`config.mk`:
```
export PLATFORM = asap7
export DESIGN_NAME = fifo_level_ctl
export DESIGN_NICKNAME = d
export VERILOG_FILES = /design/src/rtl/fifo_pkg.sv /design/src/rtl/fifo_ptr_wrap.sv /design/src/rtl/fifo_level_ctl.sv
export SDC_FILE = /design/constraint.sdc
export NUM_CORES = 1
export LEC_CHECK = 0
export ABC_AREA = 1
export BUFFER_PORTS_ARGS = -buffer_cell BUFx2_ASAP7_75t_R
export CAP_MARGIN = 20
export CORE_MARGIN = 0.75
export CORE_UTILIZATION = 50
export CORNER = TC
export DETAILED_ROUTE_END_ITERATION = 8
export HOLD_SLACK_MARGIN = 3.0
export PLACE_DENSITY = 0.69
export RECOVER_POWER = 100
export SETUP_SLACK_MARGIN = 50.0
export SLEW_MARGIN = 10
export SYNTH_ARGS = -nofsm -noshare
export SYNTH_HDL_FRONTEND = slang
export SYNTH_SLANG_ARGS = --single-unit
```
`constraint.sdc`:
```
# times in ps, capacitances in fF
create_clock -name clk_i -period 350 [get_ports clk_i]
set_input_delay 87.5 -clock clk_i [delete_from_list [all_inputs] [get_ports clk_i]]
set_output_delay 87.5 -clock clk_i [all_outputs]
set_load 2 [all_outputs]
```
`src/rtl/fifo_pkg.sv`:
```
// Shared width helpers for fifo_level_ctl and its pointer sub-module.
package fifo_pkg;

  localparam int PTR_W_MIN = 1;

  // Occupancy needs to represent 0..depth inclusive.
  function automatic int lvl_w(input int depth);
    return $clog2(depth + 1);
  endfunction

  function automatic int ptr_w(input int depth);
    return ($clog2(depth) < PTR_W_MIN) ? PTR_W_MIN : $clog2(depth);
  endfunction

endpackage

```
`src/rtl/fifo_ptr_wrap.sv`:
```
// Modulo-Depth pointer: counts 0..Depth-1 and wraps explicitly, any Depth.
module fifo_ptr_wrap
  import fifo_pkg::*;
#(
  parameter  int Depth = 8,
  localparam int PtrW  = ptr_w(Depth)
) (
  input  logic            clk_i,
  input  logic            srst_i,
  input  logic            clr_i,
  input  logic            inc_i,
  output logic [PtrW-1:0] ptr_o
);

  localparam logic [PtrW-1:0] LastIdx = PtrW'(Depth - 1);

  // NOTE: state is written with <= so every flop samples pre-edge values;
  // blocking assignments here would create order-dependent simulation races.
  always_ff @(posedge clk_i) begin
    if (srst_i || clr_i) begin
      ptr_o <= '0;
    end else if (inc_i) begin
      ptr_o <= (ptr_o == LastIdx) ? '0 : ptr_o + PtrW'(1);
    end
  end

endmodule

```
`src/rtl/fifo_level_ctl.sv`:
```
// Synchronous valid/ready FIFO with occupancy count, almost flags and flush.
// Define FIFO_OUT_REG_EN to register dout_o/dout_val_o (write-to-read latency 2).
module fifo_level_ctl
  import fifo_pkg::*;
#(
  parameter int DataWidth = 16,
  parameter int Depth     = 8,
  parameter int AfThr     = Depth - 2,
  parameter int AeThr     = 1
) (
  input  logic                         clk_i,
  input  logic                         srst_i,
  input  logic [DataWidth-1:0]         din_i,
  input  logic                         din_val_i,
  output logic                         din_rdy_o,
  output logic [DataWidth-1:0]         dout_o,
  output logic                         dout_val_o,
  input  logic                         dout_rdy_i,
  input  logic                         flush_i,
  output logic [$clog2(Depth+1)-1:0]   level_o,
  output logic                         almost_full_o,
  output logic                         almost_empty_o
);

  localparam int LvlW = lvl_w(Depth);
  localparam int PtrW = ptr_w(Depth);

  logic [DataWidth-1:0] mem [Depth];
  logic [PtrW-1:0]      wr_ptr;
  logic [PtrW-1:0]      rd_ptr;
  logic [LvlW-1:0]      level_q;
  logic                 full;
  logic                 empty;
  logic                 wr_hs;
  logic                 rd_hs;
  logic                 mem_pop;

  assign wr_hs = din_val_i & din_rdy_o;
  assign rd_hs = dout_val_o & dout_rdy_i;

  // Flags decode only from the level register, never from the inputs.
  always_comb begin
    // NOTE: every output gets a default first so no path leaves it unassigned,
    // which is what would otherwise infer a latch.
    full           = 1'b0;
    empty          = 1'b0;
    almost_full_o  = 1'b0;
    almost_empty_o = 1'b0;
    full           = (level_q == LvlW'(Depth));
    empty          = (level_q == '0);
    almost_full_o  = (level_q >= LvlW'(AfThr));
    almost_empty_o = (level_q <= LvlW'(AeThr));
  end

  assign din_rdy_o = ~full;
  assign level_o   = level_q;

  // NOTE: storage has no reset; validity is tracked by level and pointers,
  // so clearing the array would only cost reset fan-out.
  always_ff @(posedge clk_i) begin
    if (wr_hs) begin
      mem[wr_ptr] <= din_i;
    end
  end

  always_ff @(posedge clk_i) begin
    if (srst_i || flush_i) begin
      level_q <= '0;
    end else if (wr_hs && !rd_hs) begin
      level_q <= level_q + LvlW'(1);
    end else if (rd_hs && !wr_hs) begin
      level_q <= level_q - LvlW'(1);
    end
  end

  fifo_ptr_wrap #(.Depth(Depth)) u_wr_ptr (
    .clk_i  (clk_i),
    .srst_i (srst_i),
    .clr_i  (flush_i),
    .inc_i  (wr_hs),
    .ptr_o  (wr_ptr)
  );

  fifo_ptr_wrap #(.Depth(Depth)) u_rd_ptr (
    .clk_i  (clk_i),
    .srst_i (srst_i),
    .clr_i  (flush_i),
    .inc_i  (mem_pop),
    .ptr_o  (rd_ptr)
  );

`ifdef FIFO_OUT_REG_EN
  logic                 out_val_q;
  logic [DataWidth-1:0] out_data_q;
  logic [LvlW-1:0]      mem_cnt;

  // level_q includes the output-register entry; the array holds the rest.
  assign mem_cnt = level_q - LvlW'(out_val_q);
  assign mem_pop = (mem_cnt != '0) && (!out_val_q || rd_hs);

  always_ff @(posedge clk_i) begin
    if (srst_i || flush_i) begin
      out_val_q <= 1'b0;
    end else if (mem_pop) begin
      out_val_q <= 1'b1;
    end else if (rd_hs) begin
      out_val_q <= 1'b0;
    end
  end

  always_ff @(posedge clk_i) begin
    if (mem_pop) begin
      out_data_q <= mem[rd_ptr];
    end
  end

  assign dout_val_o = out_val_q;
  assign dout_o     = out_data_q;
`else
  assign mem_pop    = rd_hs;
  assign dout_val_o = ~empty;
  assign dout_o     = mem[rd_ptr];
`endif

`ifndef SYNTHESIS
  logic                 blk_q;
  logic [DataWidth-1:0] din_q;

  always_ff @(posedge clk_i) begin
    blk_q <= din_val_i & ~din_rdy_o & ~srst_i;
    din_q <= din_i;
  end

  always @(posedge clk_i) begin
    if (!srst_i) begin
      assert (level_q <= LvlW'(Depth))
        else $error("fifo_level_ctl: level %0d exceeds depth", level_q);
      assert (!(wr_hs && full))
        else $error("fifo_level_ctl: write accepted while full");
      assert (!(rd_hs && empty))
        else $error("fifo_level_ctl: read accepted while empty");
      if (blk_q) begin
        assert (din_i == din_q)
          else $error("fifo_level_ctl: din_i changed while stalled");
      end
    end
  end
`endif

endmodule

```
==> results of run 1 <==
## how the worst min path moves through the flow
stage / startpoint / endpoint / cells past startpoint
after floorplan: mem[0][0]$_DFFE_PP_ / mem[0][0]$_DFFE_PP_ / 2
after global placement: mem[4][11]$_DFFE_PP_ / mem[4][11]$_DFFE_PP_ / 2
after detailed placement: mem[4][11]$_DFFE_PP_ / mem[4][11]$_DFFE_PP_ / 2
after CTS: flush_i / level_o[3]$_SDFFE_PP0P_ / 4
after global routing: flush_i / register / 3
final: flush_i / level_o[3]$_SDFFE_PP0P_ / 4
## layout by cell type (no fill, tap or decap), types with 2 or more instances in the layout
cell      Yosys  layout
OR3x1        98      98
OR4x1        32      32
BUFx6f        9      13
INVx1        33      30
BUFx2        57      33
INVx3         1       6
DFFHQNx1    141     139
BUFx10        0      20
AND3x1        5       5
NOR3x1        2       2
OAI21x1      21      21
NOR2x1       14      15
NOR2x2        3       2
INVx2         1       3
DFFHQNx2      0       2
AO21x1      242     242
BUFx3         9      39
AND2x4        1       2
XOR2x2        3       3
NAND2x1     159     158
BUFx24        0       3
BUFx4         0       2
NAND3x1       3       3
AOI21x1      39      39
BUFx4f        2       5
BUFx12f       0       3
NAND2x2       3       4
## critical path: cells and delay by family (launching register included)
kind	cells	cell delay, ps
buffers and inverters	3	73
DFF	1	73
AOI/OAI and AO/OA	3	64
and+or+nand+nor	1	16
## registers in the layout, indices dropped and copies added (netlist names), named ones only
name,flops
level_o,4
u_rd_ptr.ptr_o,3
u_wr_ptr.ptr_o,3
mem,128
## where the power goes
part           leakage [nW]  internal (mW)  switching, mW
clock                  9.06          0.348          0.195
combinational          74.6         0.0945         0.0936
sequential             31.1          0.554         0.0268
total                   115          0.997          0.316
## final cells by class
| type | instances | share of cell area [%] |
|---|---|---|
| inverter | 36 | 1.47 |
| clock inverter | 5 | 0.305 |
| clock buffer | 26 | 4.79 |
| multi-input combinational | 630 | 48.9 |
| sequential | 141 | 34.4 |
| timing repair buffer | 92 | 7.48 |
| tap | 108 | 2.63 |
## cell families after synthesis
logic type | count (synthesis)
and+or+nand+nor | 324
DFF | 141
buffers and inverters | 113
AOI/OAI and AO/OA | 303
xor gates and xnor gates | 3
## stage by stage
step / hold WS, ps / setup TNS, ps
final: 48.4 / -727
after global routing: 45.9 / -913
after CTS: 45.0 / -733
after detailed placement: 62.3 / 0
after global placement: 61.9 / 0
after floorplan: 60.8 / 0
## repair_timing
item                                   CTS  global route
pin swaps                                3            16
resized for setup                       37            33
endpoints found under the hold margin    0             0
setup buffers                           13             1
cloned                                   5             0
setup endpoints to repair               54            86
hold buffers                             0             0
## routing by layer
layer / vias to the layer above / global-route usage, %
M3: 607 / 22.6
M7: - / 0
M5: 0 / 1.87
M6: 0 / 0
M4: 52 / 2.87
M1: 3093 / -
M2: 4417 / 30.0
## synth_stat cells (all sizes together)
library cell  count  area (um^2)
AOI21            39         4.55
AND2              3        0.321
NOR2             17         1.66
OA21              1        0.102
INV              36         1.69
BUF              77         6.49
OR2               1       0.0875
OR4              32         3.27
AND3              6        0.642
AO21            242         21.2
OR3              98         8.57
NOR3              2        0.321
NAND3             3        0.481
NAND2           162         14.3
DFFHQN          141         41.1
XOR2              3        0.481
OAI21            21         2.45
==> run_summary.xml, run 1 <==
<?xml version="1.0" encoding="UTF-8"?>
<metrics>
  <group name="placed_design">
    <metric name="hpwl" unit="mm">1.37</metric>
    <metric name="port_buffers" unit="">44</metric>
    <metric name="worst_case_setup_slack_after_placement" unit="ps">39.7</metric>
    <metric name="place.gp.congestion" unit="">0.556</metric>
    <metric name="placed_area" unit="um^2">111</metric>
    <metric name="dpl.cell_count" unit="">988</metric>
  </group>
  <group name="logic_synthesis">
    <metric name="synth_cells" unit="">884</metric>
    <metric name="synth_comb_area_leader" unit="">simple AND/OR/NAND/NOR gates</metric>
    <metric name="syn-mean-instance-area" unit="um^2">0.122</metric>
    <metric name="postSynthNetCount" unit="">905</metric>
    <metric name="synth_compound_area_share" unit="%">26.2</metric>
    <metric name="synth-simple-area-share" unit="%">27.6</metric>
    <metric name="postSynthRegisterBits" unit="">141</metric>
    <metric name="synth_xor_area_share" unit="%">0.447</metric>
    <metric name="post_synthesis_sequential_area_ratio" unit="%">38.2</metric>
    <metric name="synthesis.area" unit="um^2">108</metric>
    <metric name="yosys.area_share.adder" unit="%">0</metric>
    <metric name="synthesis.yosys.warnings" unit="">1</metric>
    <metric name="ys_types" unit="">27</metric>
  </group>
  <group name="sta">
    <metric name="grt_setup_unrepaired" unit="">true</metric>
    <metric name="finalCriticalPeriod" unit="ps">402</metric>
    <metric name="slew_headroom" unit="%">52.9</metric>
    <metric name="timing.final.setup_violations" unit="">16</metric>
    <metric name="max_clock_freq" unit="MHz">2490</metric>
    <metric name="worst_pin_slew" unit="ps">151</metric>
    <metric name="final-hold-violation-count" unit="">0</metric>
    <metric name="fin_skew" unit="ps">7.12</metric>
    <metric name="layout_setup_ws" unit="ps">-51.7</metric>
    <metric name="report.final.slew_viol_count" unit="">0</metric>
    <metric name="post-route-period-util" unit="%">115</metric>
  </group>
  <group name="drt">
    <metric name="antenna_violation_net_count_after_detailed_routing" unit="">0</metric>
    <metric name="totalWireLength" unit="mm">2.51</metric>
    <metric name="routed.top_layer" unit="">M5</metric>
    <metric name="dr_wl_m3" unit="mm">1.20</metric>
    <metric name="via_per_inst" unit="">7.87</metric>
    <metric name="route.detailed.wl_per_inst" unit="um">2.42</metric>
    <metric name="drt-pass1-iter-count" unit="">4</metric>
    <metric name="drc" unit="">0</metric>
    <metric name="drt_iter0_drc" unit="">188</metric>
    <metric name="m4_length" unit="um">298</metric>
    <metric name="detailroute.via_count" unit="">8169</metric>
    <metric name="wirelength_m2" unit="um">972</metric>
  </group>
  <group name="floorplanning">
    <metric name="fp.coreArea" unit="um^2">213</metric>
    <metric name="design.die.area" unit="um^2">262</metric>
    <metric name="die-height" unit="um">16.2</metric>
    <metric name="fp-row-count" unit="">54</metric>
    <metric name="floorplan.initialDensity" unit="%">50.5</metric>
    <metric name="num_io_pins" unit="">45</metric>
    <metric name="die-width" unit="um">16.2</metric>
  </group>
  <group name="critical_path">
    <metric name="critical_path.endpoint" unit="">dout_o[13]</metric>
    <metric name="crit_path_end_kind" unit="">primary output</metric>
    <metric name="cp_data_arrival_time" unit="ps">314</metric>
    <metric name="timing.critical_path.mode_cell" unit="">AO21x1</metric>
    <metric name="critical_path.max_stage_delay" unit="ps">73</metric>
    <metric name="timing_worst_setup_path_type" unit="">reg -&gt; out</metric>
    <metric name="reg2reg_setup_slack" unit="ps">21</metric>
    <metric name="reg2regPathDepth" unit="">6</metric>
    <metric name="cp_cell_sequence" unit="">BUFx6f, BUFx12f, AO21x1, AO21x1, AO21x1, NAND2x1, BUFx3</metric>
    <metric name="source_of_the_worst_register_to_register_timing_path" unit="">level_o[2]$_SDFFE_PP0P_</metric>
    <metric name="crit_path_start_kind" unit="">register</metric>
    <metric name="rr_endpoint" unit="">mem[2][10]$_DFFE_PP_</metric>
    <metric name="worst_path_max_delay_cell" unit="">DFFHQNx2</metric>
    <metric name="path_max_fanout" unit="">6</metric>
    <metric name="cp.required" unit="ps">263</metric>
  </group>
  <group name="layout">
    <metric name="n_antenna_cell" unit="">0</metric>
    <metric name="layout.cells.non_filler" unit="">1038</metric>
    <metric name="stdcell_area" unit="um^2">120</metric>
    <metric name="layout.core_utilization" unit="%">56.1</metric>
    <metric name="multi_input_comb_area" unit="um^2">58.5</metric>
    <metric name="filler_cell_count" unit="">1146</metric>
    <metric name="area_growth" unit="%">11.0</metric>
    <metric name="drive_above_1_share" unit="%">15.7</metric>
    <metric name="area.sequential" unit="um^2">41.1</metric>
    <metric name="design.final.nets" unit="">939</metric>
  </group>
  <group name="pwr">
    <metric name="report.power.total" unit="mW">1.31</metric>
    <metric name="powerDensity" unit="mW/mm^2">11000</metric>
    <metric name="power.static_leakage" unit="nW">115</metric>
    <metric name="vdd_ir_drop_max" unit="V">0.00374</metric>
  </group>
  <group name="status">
    <metric name="outcome" unit="">complete, but fails checks</metric>
    <metric name="violations_in_the_final_reports" unit="">setup timing</metric>
  </group>
  <group name="clock_network">
    <metric name="number_of_h_tree_levels" unit="">4</metric>
    <metric name="clock_tree_from_tritoncts" unit="">built</metric>
    <metric name="path_clk_slew" unit="ps">17</metric>
    <metric name="clock_path_buffers" unit="">2</metric>
    <metric name="clock-root-buffer" unit="">BUFx4</metric>
    <metric name="clkSinkCount" unit="">141</metric>
    <metric name="worst_skew_pair.late_latency" unit="ps">86</metric>
    <metric name="cts_made_buffers" unit="">17</metric>
  </group>
  <group name="worst_hold_path">
    <metric name="holdCritPathClass" unit="">in -&gt; reg</metric>
  </group>
  <group name="grt">
    <metric name="grt_start_max_net_pins" unit="">51</metric>
    <metric name="grtUsageTotal" unit="%">11.7</metric>
    <metric name="grt_pass1_wl" unit="mm">3.86</metric>
    <metric name="grt_pass1_vias" unit="">7205</metric>
    <metric name="grt-ovfl-total" unit="">0</metric>
  </group>
  <group name="job">
    <metric name="max-cap-violations" unit="">0</metric>
  </group>
</metrics>
Note: power is estimated with default switching activity, not from simulation.
==> inputs of run 2 (changes only) <==
- PLACE_DENSITY: 0.69 -> 0.68
==> run_summary.xml, run 2 (synthesized netlist as in run 1, its figures left out) <==
<?xml version="1.0" encoding="UTF-8"?>
<metrics>
  <group name="status">
    <metric name="violations_in_the_final_reports" unit="">setup timing</metric>
    <metric name="outcome" unit="">complete, but fails checks</metric>
  </group>
  <group name="critical_path">
    <metric name="cp_cell_sequence" unit="">INVx2, BUFx16f, AO21x1, AO21x1, AO21x1, NAND2x1, BUFx2</metric>
    <metric name="source_of_the_worst_register_to_register_timing_path" unit="">level_o[0]$_SDFFE_PP0P_</metric>
    <metric name="timing_worst_setup_path_type" unit="">reg -&gt; out</metric>
    <metric name="critical_path.max_stage_delay" unit="ps">64</metric>
    <metric name="cp.required" unit="ps">263</metric>
    <metric name="timing.critical_path.mode_cell" unit="">AO21x1</metric>
    <metric name="crit_path_start_kind" unit="">register</metric>
    <metric name="crit_path_end_kind" unit="">primary output</metric>
    <metric name="path_max_fanout" unit="">40</metric>
    <metric name="worst_path_max_delay_cell" unit="">DFFHQNx2</metric>
    <metric name="reg2regPathDepth" unit="">7</metric>
    <metric name="cp_data_arrival_time" unit="ps">327</metric>
  </group>
  <group name="placed_design">
    <metric name="dpl.cell_count" unit="">984</metric>
    <metric name="worst_case_setup_slack_after_placement" unit="ps">31.8</metric>
    <metric name="port_buffers" unit="">44</metric>
    <metric name="place.gp.congestion" unit="">0.549</metric>
    <metric name="hpwl" unit="mm">1.37</metric>
    <metric name="placed_area" unit="um^2">110</metric>
  </group>
  <group name="layout">
    <metric name="layout_commonest_cell" unit="">AO21x1</metric>
    <metric name="filler_cell_count" unit="">1126</metric>
    <metric name="area_growth" unit="%">9.59</metric>
    <metric name="design.final.nets" unit="">932</metric>
    <metric name="n_antenna_cell" unit="">0</metric>
    <metric name="layout.cells.most_common_list" unit="">AO21x1, NAND2x1, DFFHQNx1, OR3x1, BUFx2</metric>
    <metric name="drive_above_1_share" unit="%">15.2</metric>
    <metric name="layout.cells.non_filler" unit="">1032</metric>
    <metric name="regMostFlops" unit="">mem</metric>
    <metric name="layout.core_utilization" unit="%">55.3</metric>
    <metric name="stdcell_area" unit="um^2">118</metric>
    <metric name="largest_register_ff_count" unit="">128</metric>
  </group>
  <group name="clock_network">
    <metric name="clkSinkCount" unit="">141</metric>
    <metric name="clock_path_buffers" unit="">2</metric>
    <metric name="cts_hold_repair.buffers" unit="">0</metric>
    <metric name="cts_made_buffers" unit="">17</metric>
    <metric name="clock-root-buffer" unit="">BUFx4</metric>
    <metric name="path_clk_slew" unit="ps">16</metric>
    <metric name="clock_tree_from_tritoncts" unit="">built</metric>
    <metric name="number_of_h_tree_levels" unit="">4</metric>
    <metric name="worst_skew_pair.late_latency" unit="ps">84</metric>
  </group>
  <group name="grt">
    <metric name="grt_pass1_wl" unit="mm">3.83</metric>
    <metric name="grtUsageTotal" unit="%">11.7</metric>
    <metric name="grt_pass1_vias" unit="">7232</metric>
    <metric name="grt-ovfl-total" unit="">0</metric>
    <metric name="grt_start_max_net_pins" unit="">67</metric>
  </group>
  <group name="floorplanning">
    <metric name="num_io_pins" unit="">45</metric>
    <metric name="design.die.area" unit="um^2">262</metric>
    <metric name="fp-row-count" unit="">54</metric>
    <metric name="fp.coreArea" unit="um^2">213</metric>
    <metric name="die-height" unit="um">16.2</metric>
    <metric name="die-width" unit="um">16.2</metric>
    <metric name="floorplan.initialDensity" unit="%">50.5</metric>
  </group>
  <group name="pwr">
    <metric name="internal_power" unit="mW">0.979</metric>
    <metric name="powerDensity" unit="mW/mm^2">11000</metric>
    <metric name="power.share.clock" unit="%">40.8</metric>
    <metric name="p_seq_share" unit="%">44.9</metric>
    <metric name="netSwitchingFraction" unit="%">24.3</metric>
    <metric name="power_frac_comb" unit="%">14.4</metric>
    <metric name="total_switching_power" unit="mW">0.315</metric>
    <metric name="power.static_leakage" unit="nW">110</metric>
    <metric name="vdd_ir_drop_max" unit="V">0.00346</metric>
  </group>
  <group name="drt">
    <metric name="route.detailed.wl_per_inst" unit="um">2.42</metric>
    <metric name="antenna_violation_net_count_after_detailed_routing" unit="">0</metric>
    <metric name="totalWireLength" unit="mm">2.49</metric>
    <metric name="drc" unit="">0</metric>
    <metric name="detailroute.via_count" unit="">7985</metric>
    <metric name="drt-pass1-iter-count" unit="">4</metric>
    <metric name="via_per_inst" unit="">7.74</metric>
    <metric name="drt_iter0_drc" unit="">164</metric>
  </group>
  <group name="worst_hold_path">
    <metric name="hold_depth" unit="">4</metric>
    <metric name="holdCritPathClass" unit="">in -&gt; reg</metric>
    <metric name="worstHoldStart" unit="">flush_i</metric>
  </group>
  <group name="sta">
    <metric name="finalCriticalPeriod" unit="ps">414</metric>
    <metric name="slew_headroom" unit="%">50.5</metric>
    <metric name="max_clock_freq" unit="MHz">2410</metric>
    <metric name="fin_skew" unit="ps">5.98</metric>
    <metric name="final-hold-violation-count" unit="">0</metric>
    <metric name="timing.final.setup_violations" unit="">42</metric>
    <metric name="worst_pin_slew" unit="ps">158</metric>
    <metric name="layout_setup_ws" unit="ps">-64.1</metric>
    <metric name="report.final.slew_viol_count" unit="">0</metric>
    <metric name="post-route-period-util" unit="%">118</metric>
    <metric name="grt_setup_unrepaired" unit="">true</metric>
  </group>
  <group name="job">
    <metric name="max-cap-violations" unit="">0</metric>
  </group>
</metrics>
[run 2: area by class of cell]
| class | instances | area (um^2) | share of cell area (%) |
|---|---|---|---|
| inverter | 36 | 1.68 | 1.42 |
| clock inverter | 4 | 0.350 | 0.296 |
| clock buffer | 28 | 5.60 | 4.74 |
| sequential | 141 | 41.1 | 34.8 |
| timing repair buffer | 84 | 7.55 | 6.40 |
| tap | 108 | 3.15 | 2.67 |
| multi-input combinational | 631 | 58.6 | 49.6 |
[run 2: timing repair]
| item | CTS | global route |
|---|---|---|
| cloned | 1 | 1 |
| resized for setup | 19 | 9 |
| pin swaps | 10 | 1 |
| endpoints found under the setup margin | 67 | 98 |
| setup buffers | 10 | 4 |
[run 2: power by group through the flow]
stage / Clock [mW] / Combinational [mW] / Sequential [mW]
CTS: 0.529 / 0.186 / 0.581
global placement: 0 / 0.182 / 0.595
finish: 0.527 / 0.186 / 0.580
global route: 0.544 / 0.195 / 0.583
floorplan: 0 / 0.160 / 0.591
detailed placement: 0 / 0.183 / 0.595
[run 2: final timing paths]
| kind | to | slack, ps |
|---|---|---|
| worst max-delay path | dout_o[7] | -64 |
| worst min-delay path | level_o[3]$_SDFFE_PP0P_ | 48 |
| worst max register to register | mem[1][14]$_DFFE_PP_ | -14 |
| worst min register to register | mem[4][6]$_DFFE_PP_ | 62 |
[run 2: metrics by stage]
stage,setup TNS [ps],power (mW),hold WS [ps]
after global placement,0,0.777,61.9
after global routing,-1622,1.32,46.6
after floorplan,0,0.750,60.8
after CTS,-764,1.29,46.0
final,-1060,1.29,47.6
after detailed placement,0,0.778,62.3
[run 2: critical path: cells and delay by family (launching register included)]
| family | cells | cell delay, ps |
|---|---|---|
| AND/OR/NAND/NOR | 1 | 14 |
| buffers and inverters | 3 | 69 |
| AO/OA/AOI/OAI | 3 | 77 |
| flip-flops | 1 | 64 |
[run 2: per-layer routing]
metal	routed length, um	up-vias	track usage [%]
M3	1230	504	23.7
M2	957	4331	28.1
M5	48	0	2.31
M7	0	-	0
M1	-	3081	-
M4	253	69	2.70
M6	0	0	0
==> inputs of run 3 (changes only) <==
- CORE_UTILIZATION: 50 -> 45
- PLACE_DENSITY: 0.68 -> 0.63
- SKIP_LAST_GASP: not set -> 1
==> run_summary.xml, run 3 (synthesized netlist as in run 1, its figures left out) <==
<?xml version="1.0" encoding="UTF-8"?>
<metrics>
  <group name="critical_path">
    <metric name="cp_cell_sequence" unit="">INVx4, BUFx6f, BUFx12f, AO21x1, AO21x1, AO21x1, NAND2x1, BUFx3</metric>
    <metric name="crit_path_end_kind" unit="">primary output</metric>
    <metric name="cpLargestDelayFamily" unit="">buffers and inverters</metric>
    <metric name="critical_path.max_stage_delay" unit="ps">69</metric>
    <metric name="worst-path-stages" unit="">8</metric>
    <metric name="timing_worst_setup_path_type" unit="">reg -&gt; out</metric>
    <metric name="source_of_the_worst_register_to_register_timing_path" unit="">level_o[0]$_SDFFE_PP0P_</metric>
    <metric name="cp.required" unit="ps">263</metric>
    <metric name="reg2reg_setup_slack" unit="ps">-3</metric>
    <metric name="rr_endpoint" unit="">level_o[2]$_SDFFE_PP0P_</metric>
    <metric name="crit_path_start_kind" unit="">register</metric>
    <metric name="timing.critical_path.mode_cell" unit="">AO21x1</metric>
    <metric name="path_max_fanout" unit="">10</metric>
    <metric name="worst_path_max_delay_cell" unit="">DFFHQNx2</metric>
    <metric name="worstPathBufferInverterCount" unit="">4</metric>
    <metric name="cp_data_arrival_time" unit="ps">319</metric>
    <metric name="critical_path.endpoint" unit="">dout_o[13]</metric>
    <metric name="reg2regPathDepth" unit="">9</metric>
  </group>
  <group name="layout">
    <metric name="largest_register_ff_count" unit="">128</metric>
    <metric name="layout_commonest_cell" unit="">AO21x1</metric>
    <metric name="n_antenna_cell" unit="">0</metric>
    <metric name="design.final.nets" unit="">966</metric>
    <metric name="stdcell_area" unit="um^2">123</metric>
    <metric name="area_growth" unit="%">14.2</metric>
    <metric name="regMostFlops" unit="">mem</metric>
    <metric name="layout.cells.most_common_list" unit="">AO21x1, NAND2x1, DFFHQNx1, OR3x1, BUFx3</metric>
    <metric name="filler_cell_count" unit="">1269</metric>
    <metric name="drive_above_1_share" unit="%">17.8</metric>
  </group>
  <group name="floorplanning">
    <metric name="floorplan.initialDensity" unit="%">45.3</metric>
    <metric name="fp-row-count" unit="">57</metric>
    <metric name="fp.coreArea" unit="um^2">238</metric>
    <metric name="die-width" unit="um">17.0</metric>
    <metric name="num_io_pins" unit="">45</metric>
    <metric name="die-height" unit="um">17.0</metric>
    <metric name="design.die.area" unit="um^2">288</metric>
  </group>
  <group name="pwr">
    <metric name="total_switching_power" unit="mW">0.319</metric>
    <metric name="netSwitchingFraction" unit="%">24.1</metric>
    <metric name="powerDensity" unit="mW/mm^2">10800</metric>
    <metric name="power_frac_comb" unit="%">14.4</metric>
    <metric name="p_seq_share" unit="%">44.0</metric>
    <metric name="internal_power" unit="mW">1.00</metric>
    <metric name="power.share.clock" unit="%">41.6</metric>
    <metric name="report.power.total" unit="mW">1.32</metric>
    <metric name="power.static_leakage" unit="nW">122</metric>
    <metric name="vdd_ir_drop_max" unit="V">0.00379</metric>
  </group>
  <group name="placed_design">
    <metric name="hpwl" unit="mm">1.50</metric>
    <metric name="placed_area" unit="um^2">111</metric>
    <metric name="place.gp.congestion" unit="">0.567</metric>
    <metric name="worst_case_setup_slack_after_placement" unit="ps">25.4</metric>
    <metric name="port_buffers" unit="">44</metric>
  </group>
  <group name="drt">
    <metric name="drc" unit="">0</metric>
    <metric name="wirelength_m2" unit="mm">1.07</metric>
    <metric name="totalWireLength" unit="mm">2.75</metric>
    <metric name="antenna_violation_net_count_after_detailed_routing" unit="">0</metric>
    <metric name="via_per_inst" unit="">7.74</metric>
    <metric name="route.detailed.wl_per_inst" unit="um">2.56</metric>
    <metric name="m4_length" unit="um">291</metric>
    <metric name="dr_wl_m3" unit="mm">1.36</metric>
    <metric name="detailroute.via_count" unit="">8293</metric>
    <metric name="drt_iter0_drc" unit="">191</metric>
    <metric name="drt-pass1-iter-count" unit="">4</metric>
  </group>
  <group name="clock_network">
    <metric name="clock-root-buffer" unit="">BUFx4</metric>
    <metric name="clkSinkCount" unit="">141</metric>
    <metric name="cts_made_buffers" unit="">17</metric>
    <metric name="cts_hold_repair.buffers" unit="">0</metric>
    <metric name="clock_path_buffers" unit="">2</metric>
    <metric name="path_clk_slew" unit="ps">17</metric>
    <metric name="clock_tree_from_tritoncts" unit="">built</metric>
    <metric name="number_of_h_tree_levels" unit="">4</metric>
    <metric name="worst_skew_pair.late_latency" unit="ps">85</metric>
  </group>
  <group name="sta">
    <metric name="final-hold-violation-count" unit="">0</metric>
    <metric name="slew_headroom" unit="%">53.6</metric>
    <metric name="fin_skew" unit="ps">5.87</metric>
    <metric name="worst_pin_slew" unit="ps">149</metric>
    <metric name="layout_setup_ws" unit="ps">-56.0</metric>
    <metric name="timing.final.setup_violations" unit="">17</metric>
    <metric name="grt_setup_unrepaired" unit="">true</metric>
    <metric name="report.final.slew_viol_count" unit="">0</metric>
    <metric name="fin_hold_ws" unit="ps">46.8</metric>
    <metric name="tns" unit="ps">-846</metric>
    <metric name="post-route-period-util" unit="%">116</metric>
    <metric name="finalCriticalPeriod" unit="ps">406</metric>
    <metric name="max_clock_freq" unit="MHz">2460</metric>
  </group>
  <group name="grt">
    <metric name="grtUsageTotal" unit="%">11.4</metric>
    <metric name="grt_pass1_wl" unit="mm">4.04</metric>
    <metric name="grt_pass1_vias" unit="">7300</metric>
    <metric name="grt_start_max_net_pins" unit="">41</metric>
    <metric name="grt-ovfl-total" unit="">0</metric>
  </group>
  <group name="job">
    <metric name="max-cap-violations" unit="">0</metric>
  </group>
  <group name="status">
    <metric name="violations_in_the_final_reports" unit="">setup timing</metric>
    <metric name="outcome" unit="">complete, but fails checks</metric>
  </group>
  <group name="worst_hold_path">
    <metric name="holdCritPathClass" unit="">in -&gt; reg</metric>
  </group>
</metrics>
## run 3: changes by cell type in the layout (fill, tap and decap cells not counted), moves of 3 or more
cell     change
BUFx8        +3
BUFx12f      +6
NAND2x1      +4
BUFx3       +24
BUFx6f       +5
NAND2x2      -4
BUFx2        -5
## run 3: repair_timing
item | 4_1_cts | 5_1_grt
pin swaps | 6 | 22
hold endpoints to repair | 0 | 0
setup buffers | 24 | 16
resized for setup | 33 | 32
setup endpoints to repair | 104 | 64
gates cloned | 2 | 5
## run 3: power by group through the flow
stage          logic (mW)  clock network [mW]  registers, mW
2_1_floorplan       0.160                   0          0.591
3_3_place_gp        0.181                   0          0.596
3_5_place_dp        0.182                   0          0.596
4_1_cts             0.188               0.551          0.582
5_1_grt             0.201               0.567          0.584
6_report            0.191               0.550          0.581
## run 3: layout make-up
type / count / area (um^2) / area share [%]
clock buffer: 28 / 5.88 / 4.78
clock inverter: 4 / 0.321 / 0.261
inverter: 36 / 1.75 / 1.42
multi-input combinational: 632 / 58.6 / 47.7
sequential: 141 / 41.2 / 33.5
tap: 114 / 3.32 / 2.70
timing repair buffer: 117 / 12.0 / 9.72
## run 3: routing by layer
layer / vias up / global-route usage, % / part of all wire [%]
M1: 3150 / - / -
M2: 4551 / 28.1 / 39
M3: 545 / 22.5 / 49
M4: 47 / 3.06 / 11
M5: 0 / 1.82 / 1.1
M6: 0 / 0 / 0
M7: - / 0 / 0
## run 3: worst min-delay path, cell delays in order
cell and delay (ps):
BUFx2 13, NOR2x1 22, OAI21x1 13, AOI21x1 8
## run 3: how the worst min path moves through the flow
| stage | to | slack (ps) | depth (start not counted) | from |
|---|---|---|---|---|
| finish | level_o[3]$_SDFFE_PP0P_ | 47 | 4 | flush_i |
| global route | level_o[3]$_SDFFE_PP0P_ | 48 | 4 | flush_i |
| CTS | level_o[3]$_SDFFE_PP0P_ | 45 | 4 | flush_i |
| detailed placement | mem[4][8]$_DFFE_PP_ | 62 | 2 | mem[4][8]$_DFFE_PP_ |
| global placement | mem[4][6]$_DFFE_PP_ | 62 | 2 | mem[4][6]$_DFFE_PP_ |
| floorplan | mem[0][0]$_DFFE_PP_ | 61 | 2 | mem[0][0]$_DFFE_PP_ |
## run 3: metrics by stage
stage               utilization (%)  std cells
floorplan                         -        884
global placement               46.6        993
detailed placement             46.6        993
CTS                            50.7       1051
global route                   51.8       1072
finish                         51.8       1072
